[src/rtl/avmm_pr_freeze_bridge.sv]
// Avalon-MM bridge between a partial-reconfiguration region and the static fabric.
// It holds one command at a time, tracks outstanding reads, and isolates the region on freeze request.
module avmm_pr_freeze_bridge #(
  parameter int unsigned ADDR_W      = 20,
  parameter int unsigned DATA_W      = 32,
  parameter int unsigned MAX_PENDING = 4
) (
  input  logic              clk,
  input  logic              rst,
  input  logic [ADDR_W-1:0] s_address,
  input  logic [DATA_W-1:0] s_writedata,
  input  logic              s_write,
  input  logic              s_read,
  output logic              s_waitrequest,
  output logic [DATA_W-1:0] s_readdata,
  output logic              s_readdatavalid,
  output logic [ADDR_W-1:0] m_address,
  output logic [DATA_W-1:0] m_writedata,
  output logic              m_write,
  output logic              m_read,
  input  logic              m_waitrequest,
  input  logic [DATA_W-1:0] m_readdata,
  input  logic              m_readdatavalid,
  input  logic              freeze_req,
  output logic              freeze_ack,
  output logic [7:0]        err_cnt
);

  typedef enum logic [1:0] {RUN, DRAIN, FROZEN} state_t;

  localparam logic [3:0] PEND_MAX = 4'(MAX_PENDING);

  state_t            state, state_nxt;
  logic              cmd_valid, cmd_is_read;
  logic [ADDR_W-1:0] cmd_addr;
  logic [DATA_W-1:0] cmd_data;
  logic [3:0]        pending, pending_nxt;
  logic [7:0]        err;
  logic [8:0]        err_sum;
  logic [1:0]        err_inc;
  logic              rdv;
  logic [DATA_W-1:0] rdata;
  logic              both, accept, issue, rd_issue, rsp_ok, rsp_bad;

  always_comb begin
    s_waitrequest = ~rst | (state != RUN) | cmd_valid | (pending == PEND_MAX);
    both          = (state == RUN) & s_read & s_write;
    accept        = (state == RUN) & (s_read ^ s_write) & ~s_waitrequest;
    issue         = cmd_valid & ~m_waitrequest;
    rd_issue      = issue & cmd_is_read;
    rsp_ok        = m_readdatavalid & (pending != '0);
    rsp_bad       = m_readdatavalid & (pending == '0);
    // A rejected dual strobe and a spurious response can land in the same cycle.
    err_inc       = {1'b0, both} + {1'b0, rsp_bad};
    err_sum       = {1'b0, err} + {7'b0, err_inc};
  end

  always_comb begin
    pending_nxt = pending;
    unique case ({rd_issue, rsp_ok})
      2'b10:   pending_nxt = pending + 4'd1;
      2'b01:   pending_nxt = pending - 4'd1;
      default: pending_nxt = pending;
    endcase
  end

  always_comb begin
    state_nxt = state;
    unique case (state)
      RUN:     if (freeze_req) state_nxt = DRAIN;
      DRAIN:   if (!cmd_valid && (pending == '0)) state_nxt = FROZEN;
      FROZEN:  if (!freeze_req) state_nxt = RUN;
      default: state_nxt = RUN;
    endcase
  end

  always_ff @(posedge clk or negedge rst) begin
    if (!rst) begin
      state       <= RUN;
      cmd_valid   <= 1'b0;
      cmd_is_read <= 1'b0;
      cmd_addr    <= '0;
      cmd_data    <= '0;
      pending     <= '0;
      err         <= '0;
      rdv         <= 1'b0;
      rdata       <= '0;
    end else begin
      state <= state_nxt;
      if (accept) begin
        cmd_valid   <= 1'b1;
        cmd_is_read <= s_read;
        cmd_addr    <= s_address;
        cmd_data    <= s_writedata;
      end else if (issue) begin
        cmd_valid <= 1'b0;
      end
      pending <= pending_nxt;
      err     <= err_sum[8] ? 8'hFF : err_sum[7:0];
      rdv     <= rsp_ok;
      if (rsp_ok) rdata <= m_readdata;
    end
  end

  assign m_read          = cmd_valid & cmd_is_read;
  assign m_write         = cmd_valid & ~cmd_is_read;
  assign m_address       = cmd_addr;
  assign m_writedata     = cmd_data;
  assign s_readdata      = rdata;
  assign s_readdatavalid = rdv;
  assign freeze_ack      = (state == FROZEN);
  assign err_cnt         = err;

endmodule

[config.mk]
export PLATFORM = asap7
export DESIGN_NAME = avmm_pr_freeze_bridge
export DESIGN_NICKNAME = d
export VERILOG_FILES = /design/src/rtl/avmm_pr_freeze_bridge.sv
export SDC_FILE = /design/constraint.sdc
export NUM_CORES = 1
export LEC_CHECK = 0
export ABC_AREA = 0
export BUFFER_PORTS_ARGS = -buffer_cell BUFx2_ASAP7_75t_R
export CORE_MARGIN = 1
export CORE_UTILIZATION = 57
export CORNER = BC
export CTS_BUF_LIST = BUFx4_ASAP7_75t_R
export DETAILED_ROUTE_END_ITERATION = 12
export PLACE_DENSITY_LB_ADDON = 0.1
export SKIP_CTS_REPAIR_TIMING = 1
export SYNTH_ARGS = -nofsm -noshare
export SYNTH_HDL_FRONTEND = slang
export SYNTH_SLANG_ARGS = --single-unit
export TNS_END_PERCENT = 5
[constraint.sdc]
# times in ps, capacitances in fF
create_clock -name clk -period 430 [get_ports clk]
set_input_delay 21.5 -clock clk [delete_from_list [all_inputs] [get_ports clk]]
set_output_delay 21.5 -clock clk [all_outputs]
set_load 5 [all_outputs]
==> metrics.cfg <==
[placement]
dp_hpwl_um = 1058
place_ws_ps = 156.7
place.gp.congestion = 0.5571
placed_cells = 803
port_buffers = 187

[critical_path]
crit_path_end_kind = flip-flop
crit_arrival_ps = 316
start_kind = flip-flop
path_class = flip-flop to flip-flop
crit_path_max_fanout = 6
required_ps = 469

[pwr]
p_total_w = 0.001672
leakagePower_nw = 45.94
powerDensity_mw_per_mm2 = 16650
max-vdd-ir-drop_mv = 11.13

[grt]
m2_usage = 0.2066
grt_pass1_vias = 4865
groute.layer.m4.usage = 0.05638
grt_usage = 0.1026
grt_max_degree = 102
overflow = 0
grt-busiest-layer = M2
use_m3 = 0.1943
grt_pass1_wl_um = 2228

[route]
ant_nets = 0
dr.pass1.iters = 4
post_drt_wl_per_cell_um = 1.683
m4_length_um = 196
totalWireLength_um = 1651
via_count = 5801
drt_iter0_drc = 90
wl_m2_um = 493
drc = 0
wl_m3_um = 859
vias_per_cell = 5.913

[sta]
whs_ps = -14.04
fin_ws_ps = 152.8
period_minus_slack_ps = 277.2
setup-tns-final_ps = 0
final.period_utilization = 0.6446
clock.fmax_mhz = 3608
setup_viol = 0
final_hold_viol_count = 10
worst_slew_pin_slew_ps = 243.0
slew_headroom = 0.2405
rsz0062_at_grt = false
maxSlewViolCount = 0
fin_worst_skew_ps = 3.929

[yosys]
synthArstFlopShare = 1.000
synth_seq_area_share = 0.5444
ys_warn_count = 1
syn_avg_cell_area_sq_um = 0.1536
ys_ff_latch = 101
synthCells = 458
netlist-cell-type-count = 37
syn_area_sq_um = 70.33
ys.flop_type = DFFASRHQNx1

[final_layout]
areaGrowthSynthToFinish_pct = 42.85
instances_no_fill = 981
final_layout_size_suffix_gt1_frac = 0.4861
final_util = 0.8404
final_cell_mix = BUFx2 (351), INVx1 (103), DFFASRHQNx1 (101), TIEHIx1 (101), AOI21x1 (52)
nets = 991
fillers = 471
diodes = 0
final_common_cell = BUFx2

[clocking]
cts.sinks = 101
cts_tree = built
root_buffer = BUFx4
cts_buffers = 9
htree_num_levels = 3
clk_latency_ps = 50
path_clk_slew_ps = 21
cts.path.max_buffers = 2

[worst_hold_path]
min_path_type = primary input to flip-flop

[die]
fp.dieH_um = 13.11
dieArea_sq_um = 171.8
die_x_um = 13.11
core_sq_um = 119.6
initial_core_util = 0.5883
io_pins = 188
rows = 40

[status]
status = complete, but fails checks
violations = hold timing

[run]
max_cap_violations = 0

[power breakdown]
part	total, W	leakage [nW]	switching, W	internal, W
Sequential	0.000660	12.1	0.000122	0.000538
Combinational	0.000841	32.9	0.000481	0.000361
Clock	0.000171	0.913	0.000115	0.0000560
[per-layer routing]
layer / part of all wire / up-vias
M3: 0.52 / 427
M6: 0 / 0
M2: 0.30 / 3056
M7: 0 / -
M4: 0.12 / 115
M5: 0.062 / 0
M1: - / 2203
[registers in the layout, summed over array words and instances (netlist names)]
register / flops
cmd_is_read: 1
state: 2
m_address: 20
m_writedata: 32
pending: 4
err_cnt: 8
s_readdata: 32
s_readdatavalid: 1
cmd_valid: 1
[path summary, 6_finish.rpt]
kind | from | to | slack, ps | depth (start not counted)
worst max-delay path | pending[0]$_DFFE_PN0P_ | err_cnt[1]$_DFF_PN0_ | 153 | 7
worst max register to register | pending[0]$_DFFE_PN0P_ | err_cnt[1]$_DFF_PN0_ | 153 | 7
min in group asynchronous | rst | m_writedata[26]$_DFFE_PN0P_ | -0.3 | 2
worst min-delay path | s_address[9] | m_address[9]$_DFFE_PN0P_ | -14 | 2
worst min register to register | pending[3]$_DFFE_PN0P_ | pending[3]$_DFFE_PN0P_ | 43 | 1
max in group asynchronous | rst | err_cnt[6]$_DFF_PN0_ | 387 | 2
[worst max-delay path, cell delays in order, from the launching register on]
cell and delay (ps):
DFFASRHQNx1 56, AND4x2 41, AND2x2 20, FAx1 27, OR4x2 46, OR4x2 42
NOR2x1 14, OR2x2 18
[area by class of cell]
cell class	instances	area [sq um]	area share
inverters	103	4.505	0.04484
clock inverters	5	0.3499	0.003483
tie cells	101	4.418	0.04397
flip-flops and latches	101	38.29	0.3811
repair buffers	354	25.97	0.2585
clock buffers	9	0.9185	0.009142
multi-input cells	228	23.69	0.2358
well taps	80	2.333	0.02322
[kinds of logic (layout without fill, tap and decap cells)]
logic type,count (synthesis),count (layout),synth area share
AOI/OAI and AO/OA,153,153,0.2274
buffers and inverters,128,471,0.1184
DFF,101,101,0.5444
and+or+nand+nor,68,68,0.09142
xor gates and xnor gates,5,5,0.01202
adders and majority gates,2,2,0.005804
other,1,101,0.0006219
[stage by stage]
stage	instance area (sq um)	hold slack, ps
2_1_floorplan	74.71	4.597
6_report	100.5	-14.04
3_3_place_gp	87.25	36.19
5_1_grt	100.5	-17.51
4_1_cts	88.52	-19.21
3_5_place_dp	87.25	36.43
[cells in the mapped netlist (3+ instances only)]
library cell,number,area share
OR3x1,3,0.0037
DFFASRHQNx1,101,0.54
BUFx12f,6,0.022
AO21x1,41,0.051
NAND2x1,7,0.0087
AO21x2,49,0.071
OAI21x1,3,0.0050
BUFx6f,8,0.017
AOI21x1,52,0.086
BUFx4f,5,0.0083
INVx1,103,0.064
AND4x1,3,0.0044
NOR2x1,37,0.046
AND2x2,3,0.0037
OA21x2,5,0.0073
BUFx3,4,0.0050
(Power assumes the default switching activity.)
